===== config.mk =====
export PLATFORM = asap7
export DESIGN_NAME = microwave_btn_gesture_decoder
export DESIGN_NICKNAME = d
export VERILOG_FILES = /design/src/rtl/microwave_btn_gesture_decoder_pkg.sv /design/src/rtl/microwave_btn_gesture_decoder_tick_gen.sv /design/src/rtl/microwave_btn_gesture_decoder.sv
export SDC_FILE = /design/constraint.sdc
export NUM_CORES = 1
export LEC_CHECK = 0
export BUFFER_PORTS_ARGS = -buffer_cell BUFx2_ASAP7_75t_R
export CAP_MARGIN = 20
export CORE_MARGIN = 1.5
export CORE_UTILIZATION = 65
export CORNER = TC
export DETAILED_ROUTE_END_ITERATION = 8
export PLACE_DENSITY_LB_ADDON = 0.05
export REMOVE_ABC_BUFFERS = 1
export SLEW_MARGIN = 20
export SYNTH_ARGS = -nofsm -noshare
export SYNTH_HDL_FRONTEND = slang
export SYNTH_SLANG_ARGS = --single-unit

===== constraint.sdc =====
# times in ps, capacitances in fF
create_clock -name clk -period 500 [get_ports clk]
set_input_delay 125 -clock clk [delete_from_list [all_inputs] [get_ports clk]]
set_output_delay 125 -clock clk [all_outputs]
set_load 10 [all_outputs]

===== src/rtl/microwave_btn_gesture_decoder_pkg.sv =====
// Shared types and default timing constants for the microwave button gesture decoder
// and the tick generator it shares with the cook timer.
package microwave_btn_gesture_decoder_pkg;

    typedef enum logic [2:0] {
        ST_IDLE     = 3'd0,
        ST_PRESS1   = 3'd1,
        ST_GAP      = 3'd2,
        ST_PRESS2   = 3'd3,
        ST_HOLD     = 3'd4,
        ST_WAIT_REL = 3'd5
    } state_e;

    typedef struct packed {
        logic short_p;
        logic double_p;
        logic long_p;
        logic repeat_p;
    } gesture_t;

    localparam int DEF_TICK_DIV = 100_000;
    localparam int DEF_LONG_T   = 1000;
    localparam int DEF_REPEAT_T = 200;
    localparam int DEF_DOUBLE_T = 250;

    function automatic int max3(input int a, input int b, input int c);
        int m;
        m = (a > b) ? a : b;
        return (m > c) ? m : c;
    endfunction

endpackage


===== src/rtl/microwave_btn_gesture_decoder_tick_gen.sv =====
// Free-running prescaler: one-clk tick every TICK_DIV clocks, at count TICK_DIV-1.
module microwave_tick_gen
    import microwave_btn_gesture_decoder_pkg::*;
#(
    parameter int TICK_DIV = DEF_TICK_DIV
) (
    input  logic clk,
    input  logic reset,
    output logic o_tick
);

    localparam int CW = (TICK_DIV > 1) ? $clog2(TICK_DIV) : 1;

    logic [CW-1:0] cnt_q, cnt_d;

    assign o_tick = (cnt_q == CW'(TICK_DIV - 1));

    always_comb begin
        cnt_d = o_tick ? '0 : cnt_q + CW'(1);
    end

    // NOTE: state registers use non-blocking assignment so every flop samples pre-edge values.
    always_ff @(posedge clk or posedge reset) begin
        if (reset) begin
            cnt_q <= '0;
        end else begin
            cnt_q <= cnt_d;
        end
    end

endmodule


===== src/rtl/microwave_btn_gesture_decoder.sv =====
// Turns the debounced button level into one-cycle short/double/long/repeat pulses
// plus a HOLD level for the UI fast-count indication.
module microwave_btn_gesture_decoder
    import microwave_btn_gesture_decoder_pkg::*;
#(
    parameter int TICK_DIV = DEF_TICK_DIV,
    parameter int LONG_T   = DEF_LONG_T,
    parameter int REPEAT_T = DEF_REPEAT_T,
    parameter int DOUBLE_T = DEF_DOUBLE_T
) (
    input  logic clk,
    input  logic reset,
    input  logic i_btn,
    output logic o_short,
    output logic o_double,
    output logic o_long,
    output logic o_repeat,
    output logic o_held
);

    localparam int TW = $clog2(max3(LONG_T, REPEAT_T, DOUBLE_T) + 1);
    localparam logic [TW-1:0] TCNT_MAX    = '1;
    localparam logic [TW-1:0] LONG_LAST   = TW'(LONG_T - 1);
    localparam logic [TW-1:0] REPEAT_LAST = TW'(REPEAT_T - 1);
    localparam logic [TW-1:0] DOUBLE_LAST = TW'(DOUBLE_T - 1);

    logic          btn_meta_q, btn_s_q;
    logic          tick;
    logic          post_rst_q;
    logic          restart;
    state_e        state_q, state_d;
    logic [TW-1:0] tcnt_q, tcnt_d;
    gesture_t      ev_q, ev_d;

    microwave_tick_gen #(
        .TICK_DIV (TICK_DIV)
    ) u_tick (
        .clk    (clk),
        .reset  (reset),
        .o_tick (tick)
    );

    // Synchronizer resets to "pressed" so a button held across reset lands in WAIT_REL.
    always_ff @(posedge clk or posedge reset) begin
        if (reset) begin
            btn_meta_q <= 1'b1;
            btn_s_q    <= 1'b1;
        end else begin
            btn_meta_q <= i_btn;
            btn_s_q    <= btn_meta_q;
        end
    end

    // NOTE: every variable driven here gets a default first, so no path can infer a latch.
    always_comb begin
        state_d = state_q;
        ev_d    = '0;
        restart = 1'b0;
        unique case (state_q)
            ST_IDLE: begin
                if (btn_s_q) state_d = post_rst_q ? ST_WAIT_REL : ST_PRESS1;
            end
            ST_PRESS1: begin
                if (!btn_s_q) begin
                    if (DOUBLE_T == 0) begin
                        ev_d.short_p = 1'b1;
                        state_d      = ST_IDLE;
                    end else begin
                        state_d = ST_GAP;
                    end
                end else if (tick && tcnt_q == LONG_LAST) begin
                    ev_d.long_p = 1'b1;
                    state_d     = ST_HOLD;
                end
            end
            ST_GAP: begin
                if (btn_s_q) begin
                    state_d = ST_PRESS2;
                end else if (tick && tcnt_q == DOUBLE_LAST) begin
                    ev_d.short_p = 1'b1;
                    state_d      = ST_IDLE;
                end
            end
            ST_PRESS2: begin
                if (!btn_s_q) begin
                    ev_d.double_p = 1'b1;
                    state_d       = ST_IDLE;
                end else if (tick && tcnt_q == LONG_LAST) begin
                    ev_d.double_p = 1'b1;
                    state_d       = ST_WAIT_REL;
                end
            end
            ST_HOLD: begin
                if (!btn_s_q) begin
                    state_d = ST_IDLE;
                end else if (tick && tcnt_q == REPEAT_LAST) begin
                    ev_d.repeat_p = 1'b1;
                    restart       = 1'b1;
                end
            end
            ST_WAIT_REL: begin
                if (!btn_s_q) state_d = ST_IDLE;
            end
            default: state_d = ST_IDLE;
        endcase

        if (state_d != state_q || restart) begin
            tcnt_d = '0;
        end else if (tick && tcnt_q != TCNT_MAX) begin
            tcnt_d = tcnt_q + TW'(1);
        end else begin
            tcnt_d = tcnt_q;
        end
    end

    always_ff @(posedge clk or posedge reset) begin
        if (reset) begin
            state_q    <= ST_IDLE;
            tcnt_q     <= '0;
            post_rst_q <= 1'b1;
            ev_q       <= '0;
        end else begin
            state_q    <= state_d;
            tcnt_q     <= tcnt_d;
            post_rst_q <= 1'b0;
            ev_q       <= ev_d;
        end
    end

    assign o_short  = ev_q.short_p;
    assign o_double = ev_q.double_p;
    assign o_long   = ev_q.long_p;
    assign o_repeat = ev_q.repeat_p;
    assign o_held   = (state_q == ST_HOLD);

endmodule

---- After elaboration in Yosys (flattened, before gate mapping) ----
Index checks and enable logic that the tools add are counted.
word-level totals
  output and inout bits ................... 5
  input port bits ......................... 3
  register bits after elaboration ......... 37
operators by class
  muxes and demuxes ....................... 24
  reductions and logical operators ........ 8
  eq/ne operators ......................... 11
  add/sub/neg operators ................... 2
operator list
  kind                                            count
  2-to-1 mux 3 bit                                9
  == test 10 x 8 -> 1 bit, second input constant  2
  2-to-1 mux 10 bit                               2
  adder 17 x 1 -> 17 bit, second input constant   1
  == test 17 bit, second input constant           1
  2-to-1 mux 17 bit                               1
  case mux 3 bit (5 select lines)                 1
  2-to-1 mux 1 bit                                11
  adder 10 x 1 -> 10 bit, second input constant   1
  == test 10 bit, second input constant           1
  != test 10 bit, second input constant           1
  == test 3 x 2 -> 1 bit, second input constant   2
  == test 3 bit, second input constant            2
  logical AND 1 bit                               4
  == test 3 x 1 -> 1 bit, second input constant   1
  zero test 3 bit                                 1
  != test 3 bit                                   1
  nonzero test 2 bit                              1
  OR reduction 2 bit                              1
  logical OR 1 bit                                1

---- Logic depth before layout (Yosys ltp) ----
Gate-level depths: netlist of the first run.
  word-level depth ........................ 8
  gate-level depth with buffers ........... 8

---- Hierarchy ----
Synthesis of the first run repeated with hierarchy kept, for this count alone.
unflattened totals
  cells, all modules ...................... 191
  area total of the unflattened synthesis .. 28.650 µm²
modules (own cells, without submodules)
  module                         instances  sequential area each (µm²)  cells an instance  area each (µm²)
  microwave_btn_gesture_decoder  1          7.582                       120                16.869
  microwave_tick_gen             1          6.444                       71                 11.781

---- Worst setup path after synthesis of the first run ----
Ideal clock, no wire load.
  path type ............................... reg-to-reg
  start point ............................. register u_tick.cnt_q[0]
  end point ............................... register u_tick.cnt_q[16]
  path slack .............................. 150.7 ps
  cell stages (with the launch flop) ...... 8
  buffers on the path ..................... 1
  arrival time ............................ 340.8 ps
  library setup time ...................... 8.5 ps
  required time ........................... 491.5 ps
  period minus slack after synthesis ...... 349.3 ps
  cells stage by stage .................... DFFASRHQNx1 -> OR5x1 -> BUFx3 -> OR5x1 -> OR4x1 -> OR2x2 -> OA211x2 -> AO21x2
between the ends
  cells in the longest elaborated chain, start to end .. 2
ends and longest elaborated chain
  item                                                      RTL line                                                                                    text
  start: declaration                                        microwave_btn_gesture_decoder_tick_gen.sv:14                                                logic [CW-1:0] cnt_q, cnt_d;
  start signal: assignment                                  microwave_btn_gesture_decoder_tick_gen.sv:27                                                cnt_q <= cnt_d;
  adder 17 x 1 -> 17 bit or == test 17 bit (tied branches)  microwave_btn_gesture_decoder_tick_gen.sv:19, microwave_btn_gesture_decoder_tick_gen.sv:16
  2-to-1 mux 17 bit (*)                                     microwave_btn_gesture_decoder_tick_gen.sv:19                                                cnt_d = o_tick ? '0 : cnt_q + CW'(1);
  net u_tick.cnt_d[16]                                      microwave_btn_gesture_decoder_tick_gen.sv:14
Mark *: on every way through the listed nets, which the timed path passes. The rest lies on a longest branch.
A chain may end at the register's enable or synchronous reset.

---- Worst setup path in the final report of the first run ----
  start point ............................. register state_q[2]
  end point ............................... output o_held
between the ends
  cells in the longest elaborated chain, start to end .. 1
ends and longest elaborated chain
  item                      RTL line                              text
  start: declaration        microwave_btn_gesture_decoder.sv:31   state_e state_q, state_d;
  start signal: assignment  microwave_btn_gesture_decoder.sv:123  state_q <= state_d;
  == test 3 bit             microwave_btn_gesture_decoder.sv:134  assign o_held = (state_q == ST_HOLD);
  end: declaration          microwave_btn_gesture_decoder.sv:18   output logic o_held
No other way between the ends.

==> results.md, run 1 <==
* Result of the run: complete, no violations
* Pin count of the biggest net entering global routing at 21
* Count of boundary I/O pins at 8
* Proportion of netlist area held by the largest area contributor at 48.6%
* Post-place instance area at 31.9 um2
* Post-synth top area cell: DFFASRHQNx1
* Global-route wire length before repair at 754 um
* Remaining design rule violation count at 0
* Instance count after placement with tap cells included at 278
* Detail Placement HPWL at 346 um
* Ranking of synthesized cells by area: DFFASRHQNx1, XOR2x2, AND3x1
* Synthesis Warnings at 1
* Number of vias per cell after detailed routing at 6.88
* Ratio of total power to cell area at 3680 nW/um2
* Maximum fanout count along the critical path at 9
* Area of the mapped netlist at 28.9 um2
* Final-stage net count at 240
* Min-Delay Path Class: reg -> reg
* Cell variety after synth at 28
* Placeable core region at 43.0 um2
* Syn-to-layout area delta at 12.7%
* Register area share after synthesis at 48.6%
* CTS H-Tree Depth at 2
* Final Hold Violating Endpoints at 0
* Total track usage at 6.28%
* FF+latch count, synth at 37
* Transition time at the pin with the least slew margin at 155 ps
* Crit. End Element: output port
* Number of iterations in the first detailed-routing pass at 3
* Avg Synthesized Cell Area at 0.150 um2
* Max-slew headroom at 51.6%
* Primary FF master, synth: DFFASRHQNx1
* Clock sink count at 37
* Number of buffer cells added on primary ports at 7
* Max Clock Skew at 4.94 ps
* Overall via count from detail_route at 1961
* RSZ-0062 raised after global routing: false
* Arrival time worst endpoint at 253 ps
* Commonest cells post-synth: DFFASRHQNx1, INVx1, AND3x1
* Wire length per cell after detailed routing at 1.59 um
* Share of async-settable or async-resettable flops after synthesis at 100%
* Overall die width at 9.66 um
* Resized cells post-CTS at 0
* DR iter-0 viols at 24
* Setup violation total in the final timing report at 0
* Static leakage at 21.4 nW
* Critical path data required time at 375 ps
* Number of placement rows at 24
* TritonCTS buffer count at 5
* Final TNS setup at 0 ps
* Diodes inserted at 0
* Number of instances in the synthesized netlist at 193
* Post-CTS setup repair buffer count at 0
* Reg clk slew, reported paths at 32 ps
* Number of global-route vias before repair at 1804
* TritonCTS clock tree: done
* Number of max-slew violations in the final report at 0
* Worst hold slack across all endpoints at 46.2 ps
* Maximum clock frequency at 2640 MHz
* Final wirelength at 454 um
* Total global routing overflow at 0
* Clock latency at the later pin of the worst-skew pair at 52 ps
* Starting density of the core at 67.1%
* Category of the most critical setup path: reg -> out
* Clock tree root driver cell: BUFx2
* Remaining antenna violation count at 0
* Max Buffers Root-to-Sink at 2
* Overall die area at 93.4 um2
* Minimum clock period at 378 ps
* Final standard cell count with taps included and fillers excluded at 285
* Die Y-Extent at 9.66 um
* Most common cell in the synthesized netlist: DFFASRHQNx1
* Max-cap viol count at 0
* Crit path launch type: flop
* Ratio of cells with drive above 1 in the final layout at 20.3%
* Post-route cell area at 32.5 um2
* Final clock period utilization by the worst path at 75.6%
* Cts hold-fix bufs at 0
* Gpl congestion at 0.532
* Worst IR Drop VDD at 0.863 mV
kinds of logic (layout without fill, tap and decap cells):
group	after synthesis	count (layout)	synth area share [%]
XOR/XNOR	14	14	7.78
flip-flops	37	37	48.6
other	2	38	0.303
AO/OA/AOI/OAI	22	22	8.79
buffers and inverters	29	37	5.15
AND/OR/NAND/NOR	89	89	29.4
final cells by class:
| class | count | area (um2) |
|---|---|---|
| clock buffer | 7 | 0.612 |
| inverter | 22 | 0.962 |
| multi-input combinational | 125 | 13.3 |
| sequential | 37 | 14.0 |
| timing repair buffer | 8 | 0.598 |
| tap | 48 | 1.40 |
| fill | 204 | 10.5 |
| tie | 38 | 1.66 |
per-layer routing:
| layer | up-vias | GRT usage [%] | wire length [um] |
|---|---|---|---|
| M1 | 720 | - | - |
| M2 | 1105 | 12.5 | 156 |
| M3 | 124 | 13.9 | 252 |
| M4 | 12 | 1.80 | 36 |
| M5 | 0 | 2.10 | 9 |
| M6 | 0 | 0 | 0 |
| M7 | - | 0 | 0 |
state kept, by name, summed over array words and instances (netlist names):
signal        count
tcnt_q           10
state_q           3
o_repeat          1
post_rst_q        1
o_long            1
btn_meta_q        1
o_short           1
btn_s_q           1
o_double          1
u_tick.cnt_q     17
worst max-delay path, stage by stage, from the launching register on:
cell	delay, ps
DFFASRHQNx1	98
INVx1	29
AND3x1	32
BUFx2	40
placed cells by master, fill, tap and decap left out:
master / count
AND2x2: 9
AND3x1: 18
AND4x1: 11
AND5x1: 2
AO21x1: 4
AO21x2: 1
AO32x1: 1
AOI211x1: 2
AOI21x1: 1
BUFx2: 13
BUFx3: 1
BUFx8: 1
DFFASRHQNx1: 37
INVx1: 22
NAND2x1: 9
NOR2x1: 8
NOR3x1: 2
OA211x2: 1
OA21x2: 3
OAI21x1: 8
OAI22x1: 1
OR2x2: 5
OR3x1: 9
OR4x1: 9
OR5x1: 7
TIEHIx1: 37
TIELOx1: 1
XNOR2x2: 4
XOR2x2: 10
power by group:
part           leakage, nW  switching (mW)  total, mW  internal, mW
Combinational         15.2          0.0115     0.0168       0.00527
Clock                0.648          0.0261     0.0450        0.0188
Sequential            5.62         0.00292     0.0579        0.0550
worst paths after layout:
check                                 from          endpoint  slack [ps]  depth (start not counted)
hold reg to reg                 btn_meta_q           btn_s_q          46                          1
hold / removal                  btn_meta_q           btn_s_q          46                          1
min in group asynchronous            reset        state_q[2]         103                          2
max in group asynchronous            reset  u_tick.cnt_q[15]         296                          3
setup reg to reg           u_tick.cnt_q[0]  u_tick.cnt_q[16]         128                          6
setup / recovery                state_q[2]            o_held         122                          3
through the flow:
stage                     util (%)  setup WS (ps)  power, mW
final                         75.6            122      0.120
after global placement        74.2            141     0.0760
after detailed placement      74.2            136     0.0764
after global routing          75.6            114      0.123
after CTS                     75.6            123      0.120
after floorplan                  -            151     0.0737
Note: power is estimated with default switching activity, not from simulation.
==> inputs of run 2 (changes only) <==
--- a/config.mk
+++ b/config.mk
@@ -5,10 +5,11 @@
 export SDC_FILE = /design/constraint.sdc
 export NUM_CORES = 1
 export LEC_CHECK = 0
+export ABC_AREA = 1
 export BUFFER_PORTS_ARGS = -buffer_cell BUFx2_ASAP7_75t_R
 export CAP_MARGIN = 20
 export CORE_MARGIN = 1.5
-export CORE_UTILIZATION = 65
+export CORE_UTILIZATION = 61
 export CORNER = TC
 export DETAILED_ROUTE_END_ITERATION = 8
 export PLACE_DENSITY_LB_ADDON = 0.05
==> constraint.sdc (replaced) <==
# times in ps, capacitances in fF
create_clock -name clk -period 377 [get_ports clk]
set_input_delay 94.25 -clock clk [delete_from_list [all_inputs] [get_ports clk]]
set_output_delay 94.25 -clock clk [all_outputs]
set_load 10 [all_outputs]
==> run 2 against run 1 <==
Combinational power rose to 2.7 times the previous value. Non-clock buffer count unchanged. Design area up 10%. Count of clock-buffer cells in the layout up 1. Critical path depth unchanged. Area after synthesis up 8.4%. Largest cell class is now multi-input gates.
==> results.md, run 2 <==
* Resized cells post-CTS at 0 (unchanged)
* Overall die area at 103 um2 (+11%)
* Most frequent cells in the layout: DFFASRHQNx1, TIEHIx1, INVx1
* Max Clock Skew at 4.79 ps (-0.157 ps)
* Wire length on M2 at 184 um (+18%)
* Max Buffers Root-to-Sink at 2 (unchanged)
* Setup slack of the most critical reg-to-reg path at 42 ps (-86 ps)
* Avg Synthesized Cell Area at 0.154 um2 (+3.0%)
* Overall via count from detail_route at 1777 (-9.4%)
* Remaining design rule violation count at 0 (unchanged)
* Final wirelength at 426 um (-6.2%)
* Starting density of the core at 62.5% (-4.5 points)
* Final TNS setup at 0 ps (unchanged)
* Final-stage net count at 256 (+6.7%)
* Maximum fanout count along the critical path at 6 (-3)
* TritonCTS clock tree: done
* Die Y-Extent at 10.2 um (+5.1%)
* Diodes inserted at 0 (unchanged)
* Count of boundary I/O pins at 8 (unchanged)
* Maximum clock frequency at 2860 MHz
* Min-Delay Path Class: in -> reg
* Minimum clock period at 350 ps
* Register area share after synthesis at 44.8% (-3.8 points)
* DR iter-0 viols at 29 (+21%)
* Final clock period utilization by the worst path at 92.8%
* Number of placement rows at 26 (+8.3%)
* Setup violation total in the final timing report at 0 (unchanged)
* Pin count of the biggest net entering global routing at 38 (+81%)
* Syn-to-layout area delta at 14.6%
* Transition time at the pin with the least slew margin at 136 ps (-19.3 ps)
* Clock latency at the later pin of the worst-skew pair at 52 ps (about the same)
* Synthesis Warnings at 1 (unchanged)
* Clock tree root driver cell: BUFx2
* RR Endpoint: tcnt_q[3]
* Post-synth top area cell: DFFASRHQNx1
* Number of global-route vias before repair at 1654 (-8.3%)
* Ratio of cells with drive above 1 in the final layout at 22.8% (+2.6 points)
* TritonCTS buffer count at 5 (unchanged)
* Primary FF master, synth: DFFASRHQNx1
* Clock sink count at 37 (unchanged)
* FF+latch count, synth at 37 (unchanged)
* Crit path launch type: flop
* Registers with the most flip-flops: u_tick.cnt_q: 17 flops, tcnt_q: 10 flops, state_q: 3 flops
* Reg clk slew, reported paths at 34 ps (+2 ps)
* Register name with the most flops: u_tick.cnt_q
* Remaining antenna violation count at 0 (unchanged)
* Ratio of total power to cell area at 5680 nW/um2 (+54%)
* Number of max-slew violations in the final report at 0 (unchanged)
* Max-slew headroom at 57.6% (+6.0 points)
* Gpl congestion at 0.529 (-0.73%)
* Number of flip-flops in the largest register at 17 (unchanged)
* Worst Setup Slack post-DPL at 46.7 ps (-89.0 ps)
* Crit. End Element: output port
* Total global routing overflow at 0 (unchanged)
* Arrival time worst endpoint at 256 ps (+2 ps)
* Final critical-path setup slack at 27.1 ps (-94.7 ps)
* Post-CTS setup repair buffer count at 0 (unchanged)
* Max-cap viol count at 0 (unchanged)
* Detail Placement HPWL at 321 um (-7.2%)
* Cts hold-fix bufs at 0 (unchanged)
* Placeable core region at 50.0 um2 (+16%)
* Final Hold Violating Endpoints at 0 (unchanged)
* Global-route wire length before repair at 747 um (-0.93%)
* Area of the mapped netlist at 31.3 um2 (+8.4%)
* Number of buffer cells added on primary ports at 7 (unchanged)
* M3 routed WL at 207 um (-18%)
* Total track usage at 5.63% (-0.66 points)
* Number of vias per cell after detailed routing at 5.81 (-16%)
* Final standard cell count with taps included and fillers excluded at 306 (+7.4%)
* Instance count after placement with tap cells included at 298 (+7.2%)
* Number of instances in the synthesized netlist at 203 (+5.2%)
* Most common cell in the synthesized netlist: DFFASRHQNx1
* Static leakage at 23.4 nW (+9.3%)
* Cell variety after synth at 25 (-11%)
* Proportion of netlist area held by the largest area contributor at 44.8% (-3.8 points)
* Ranking of synthesized cells by area: DFFASRHQNx1, XOR2x2, NOR3x1
* Overall die width at 10.2 um (+5.1%)
* Depth of the most critical reg-to-reg path at 9 (+3)
* Commonest cells post-synth: DFFASRHQNx1, INVx1, NOR2x1
* Worst setup path start: state_q[2]
* Fillcell total at 265 (+30%)
* Setup crit end: o_held
* CTS H-Tree Depth at 2 (unchanged)
* Critical path data required time at 283 ps (-92 ps)
* Wire length per cell after detailed routing at 1.39 um (-13%)
* Number of iterations in the first detailed-routing pass at 2 (-1)
* Worst IR Drop VDD at 1.36 mV (+58%)
* RSZ-0062 raised after global routing: false
* Share of async-settable or async-resettable flops after synthesis at 100% (unchanged)
* Result of the run: complete, no violations
* Launch point of the worst reg-to-reg path: u_tick.cnt_q[12]
* M4 Routed Length at 28 um (-22%)
* Category of the most critical setup path: reg -> out
-- run 2: where the power goes --
part	internal [mW]	leakage [nW]	switching, mW	total [mW]
clock network	0.0423	1.13	0.0372	0.0794
logic	0.0111	16.7	0.0349	0.0460
registers	0.0740	5.61	0.00420	0.0782
-- run 2: area by class of cell --
cell class / instances / area, um2 / area share [%]
Multi-Input combinational cell: 134 / 15.8 / 44.1
Clock buffer: 8 / 0.919 / 2.56
Timing Repair Buffer: 8 / 0.656 / 1.83
Inverter: 29 / 1.27 / 3.54
Tie cell: 38 / 1.66 / 4.63
Sequential cell: 37 / 14.0 / 39.1
Tap cell: 52 / 1.52 / 4.23
-- run 2: layer usage --
metal / up-vias / part of all wire (%) / track usage (%)
M7: - / 0 / 0
M6: 0 / 0 / 0
M5: 0 / 1.2 / 1.12
M4: 7 / 6.6 / 1.72
M3: 63 / 49 / 10.9
M2: 999 / 43 / 13.7
M1: 708 / - / -
-- run 2: worst max-delay path, cell delays in order (launching register included) --
cell	delay [ps]
DFFASRHQNx1	83
INVx1	41
AND3x1	38
BUFx2	40
-- run 2: through the flow --
step / utilization, % / total power [mW] / hold WS [ps] / area [um2]
6_report: 71.7 / 0.204 / 36.6 / 35.9
5_1_grt: 71.7 / 0.210 / 33.6 / 35.9
4_1_cts: 71.7 / 0.205 / 35.6 / 35.9
3_5_place_dp: 69.8 / 0.126 / 46.9 / 34.9
3_3_place_gp: 69.8 / 0.126 / 46.7 / 34.9
2_1_floorplan: - / 0.120 / 46.6 / 32.8
-- run 2: logic make-up after synthesis --
| logic type | Yosys count | synth area share (%) |
|---|---|---|
| AO/OA/AOI/OAI | 22 | 7.64 |
| other | 2 | 0.280 |
| XOR/XNOR | 17 | 8.71 |
| AND/OR/NAND/NOR | 95 | 34.2 |
| flip-flops | 37 | 44.8 |
| buffers and inverters | 30 | 4.33 |
-- run 2: worst min path at each step --
stage                       endpoint  depth (start not counted)  slack (ps)       start
after floorplan              btn_s_q                          1          47  btn_meta_q
after global placement       btn_s_q                          1          47  btn_meta_q
after detailed placement     btn_s_q                          1          47  btn_meta_q
after CTS                 btn_meta_q                          1          36       i_btn
after global routing      btn_meta_q                          1          34       i_btn
final                     btn_meta_q                          1          37       i_btn
==> inputs of run 3 (changes only) <==
--- a/config.mk
+++ b/config.mk
@@ -6,7 +6,7 @@
 export NUM_CORES = 1
 export LEC_CHECK = 0
 export ABC_AREA = 1
-export BUFFER_PORTS_ARGS = -buffer_cell BUFx2_ASAP7_75t_R
+export BUFFER_PORTS_ARGS = -buffer_cell BUFx3_ASAP7_75t_R
 export CAP_MARGIN = 20
 export CORE_MARGIN = 1.5
 export CORE_UTILIZATION = 61
==> constraint.sdc (replaced) <==
# times in ps, capacitances in fF
create_clock -name clk -period 360 [get_ports clk]
set_input_delay 90 -clock clk [delete_from_list [all_inputs] [get_ports clk]]
set_output_delay 90 -clock clk [all_outputs]
set_load 10 [all_outputs]
==> run 3 against run 2 <==
Count of clock-buffer cells in the layout down 3. Non-clock buffer count up 2. Sequential cell count unchanged. Design area about the same. Worst setup slack worse by 10 ps. Cell count up 0.65%. Routed wire length up 0.47%. Via count up 1.2%. Power down 5.0%.
==> results.md, run 3 (synthesis gave the netlist of run 2 again) <==
* Result of the run: complete, no violations
* Max-cap viol count at 0 (unchanged)
* Ratio of total power to cell area at 5400 nW/um2 (-5.0%)
* DR iter-0 viols at 35 (+21%)
* CTS H-Tree Depth at 2 (unchanged)
* Number of placement rows at 26 (unchanged)
* Number of flip-flops in the largest register at 17 (unchanged)
* Area taken by flip-flops and latches at 14.0 um2 (unchanged)
* Category of the most critical setup path: reg -> out
* Worst setup path start: state_q[2]
* Final wirelength at 428 um (+0.47%)
* Critical path data required time at 270 ps (-13 ps)
* Overall die area at 103 um2 (unchanged)
* Maximum clock frequency at 2920 MHz
* Max-slew headroom at 57.5% (-0.14 points)
* Number of max-slew violations in the final report at 0 (unchanged)
* Number of vias per cell after detailed routing at 5.84 (+0.52%)
* Die Y-Extent at 10.2 um (unchanged)
* Count of boundary I/O pins at 8 (unchanged)
* Post-CTS setup repair buffer count at 0 (unchanged)
* Number of stages on the worst hold path at 1 (unchanged)
* Setup slack of the most critical reg-to-reg path at 34 ps (-8 ps)
* Overall die width at 10.2 um (unchanged)
* TritonCTS buffer count at 5 (unchanged)
* Minimum clock period at 343 ps
* Gpl congestion at 0.551 (+4.3%)
* Reg clk slew, reported paths at 38 ps (+4 ps)
* Max Buffers Root-to-Sink at 2 (unchanged)
* Clock sink count at 37 (unchanged)
* Clock tree root driver cell: BUFx2
* Max Clock Skew at 6.47 ps (+1.68 ps)
* Cts hold-fix bufs at 0 (unchanged)
* Remaining antenna violation count at 0 (unchanged)
* Placeable core region at 50.0 um2 (unchanged)
* Number of iterations in the first detailed-routing pass at 3 (+1)
* Setup violation total in the final timing report at 0 (unchanged)
* Min-Delay Path Class: in -> reg
* Most frequent cells in the layout: DFFASRHQNx1, TIEHIx1, INVx1
* Global-route wire length before repair at 748 um (+0.13%)
* Worst IR Drop VDD at 1.80 mV (+32%)
* Total track usage at 5.72% (+0.092 points)
* Launch point of the worst reg-to-reg path: u_tick.cnt_q[12]
* Fillcell total at 269 (+1.5%)
* Resized cells post-CTS at 0 (unchanged)
* Diodes inserted at 0 (unchanged)
* Final TNS setup at 0 ps (unchanged)
* Registers with the most flip-flops: u_tick.cnt_q: 17 flops, tcnt_q: 10 flops, state_q: 3 flops
* Final Hold Violating Endpoints at 0 (unchanged)
* Syn-to-layout area delta at 14.6% (about the same)
* RSZ-0062 raised after global routing: false
* Static leakage at 23.8 nW (+1.3%)
* Crit path launch type: flop
* Maximum fanout count along the critical path at 6 (unchanged)
* Ratio of cells with drive above 1 in the final layout at 23.4% (+0.60 points)
* Worst Setup Slack post-DPL at 39.5 ps (-7.16 ps)
* Overall via count from detail_route at 1798 (+1.2%)
* Detail Placement HPWL at 323 um (+0.75%)
* Total global routing overflow at 0 (unchanged)
* Clock latency at the later pin of the worst-skew pair at 56 ps (+3 ps)
* Number of global-route vias before repair at 1663 (+0.54%)
* Starting density of the core at 62.5% (unchanged)
* Number of buffer cells added on primary ports at 7 (unchanged)
* Final clock period utilization by the worst path at 95.3%
* Wire length per cell after detailed routing at 1.39 um (-0.18%)
* RR Endpoint: tcnt_q[9]
* Register name with the most flops: u_tick.cnt_q
* Final critical-path setup slack at 17.0 ps (-10.1 ps)
* Final-stage net count at 258 (+0.78%)
* TritonCTS clock tree: done
* Transition time at the pin with the least slew margin at 136 ps (+0.450 ps)
* Remaining design rule violation count at 0 (unchanged)
* Worst-case hold path end point: btn_meta_q
* Crit. End Element: output port
* Area of the multi-input gates at 15.8 um2 (unchanged)
* Depth of the most critical reg-to-reg path at 9 (unchanged)
* Arrival time worst endpoint at 253 ps (-3 ps)
* Pin count of the biggest net entering global routing at 38 (unchanged)
* Critical hold path startpoint: i_btn
-- run 3: how the worst max path moves through the flow --
stage          cells after the start          endpoint  slack, ps
2_1_floorplan                      6         tcnt_q[0]         42
3_3_place_gp                      10         tcnt_q[9]         39
3_5_place_dp                       8  u_tick.cnt_q[15]         39
4_1_cts                            3            o_held         17
5_1_grt                            3            o_held          5
6_report                           3            o_held         17
-- run 3: area by class of cell --
type	instances	area share, %
sequential	37	39.1
inverter	29	3.54
multi-input combinational	134	44.1
clock buffer	5	1.02
tie	38	4.64
tap	52	4.23
clock inverter	3	0.732
timing repair buffer	10	2.60
-- run 3: critical path, stage by stage, from the launching register on --
cell,delay (ps)
DFFASRHQNx1,85
INVx1,41
AND3x1,38
BUFx3,33
-- run 3: layer usage --
layer,vias to the layer above,GRT usage (%),wire length [um]
M5,0,1.50,6
M3,60,10.8,205
M6,0,0,0
M2,1018,13.9,182
M1,712,-,-
M7,-,0,0
M4,8,1.88,34
-- run 3: report_power, final --
| part | leakage [nW] | switching (mW) | total [mW] | internal, mW |
|---|---|---|---|---|
| clock network | 0.648 | 0.0451 | 0.0636 | 0.0185 |
| logic | 17.5 | 0.0363 | 0.0483 | 0.0120 |
| registers | 5.61 | 0.00420 | 0.0816 | 0.0774 |
-- run 3: through the flow --
stage | power, mW | hold WS, ps | cells | util [%] | area (um2)
3_5_place_dp | 0.132 | 47.5 | 300 | 70.4 | 35.2
4_1_cts | 0.194 | 26.4 | 308 | 71.6 | 35.9
2_1_floorplan | 0.126 | 46.6 | 238 | - | 32.8
3_3_place_gp | 0.132 | 46.8 | 300 | 70.4 | 35.2
5_1_grt | 0.201 | 21.4 | 308 | 71.6 | 35.9
6_report | 0.193 | 28.0 | 308 | 71.6 | 35.9
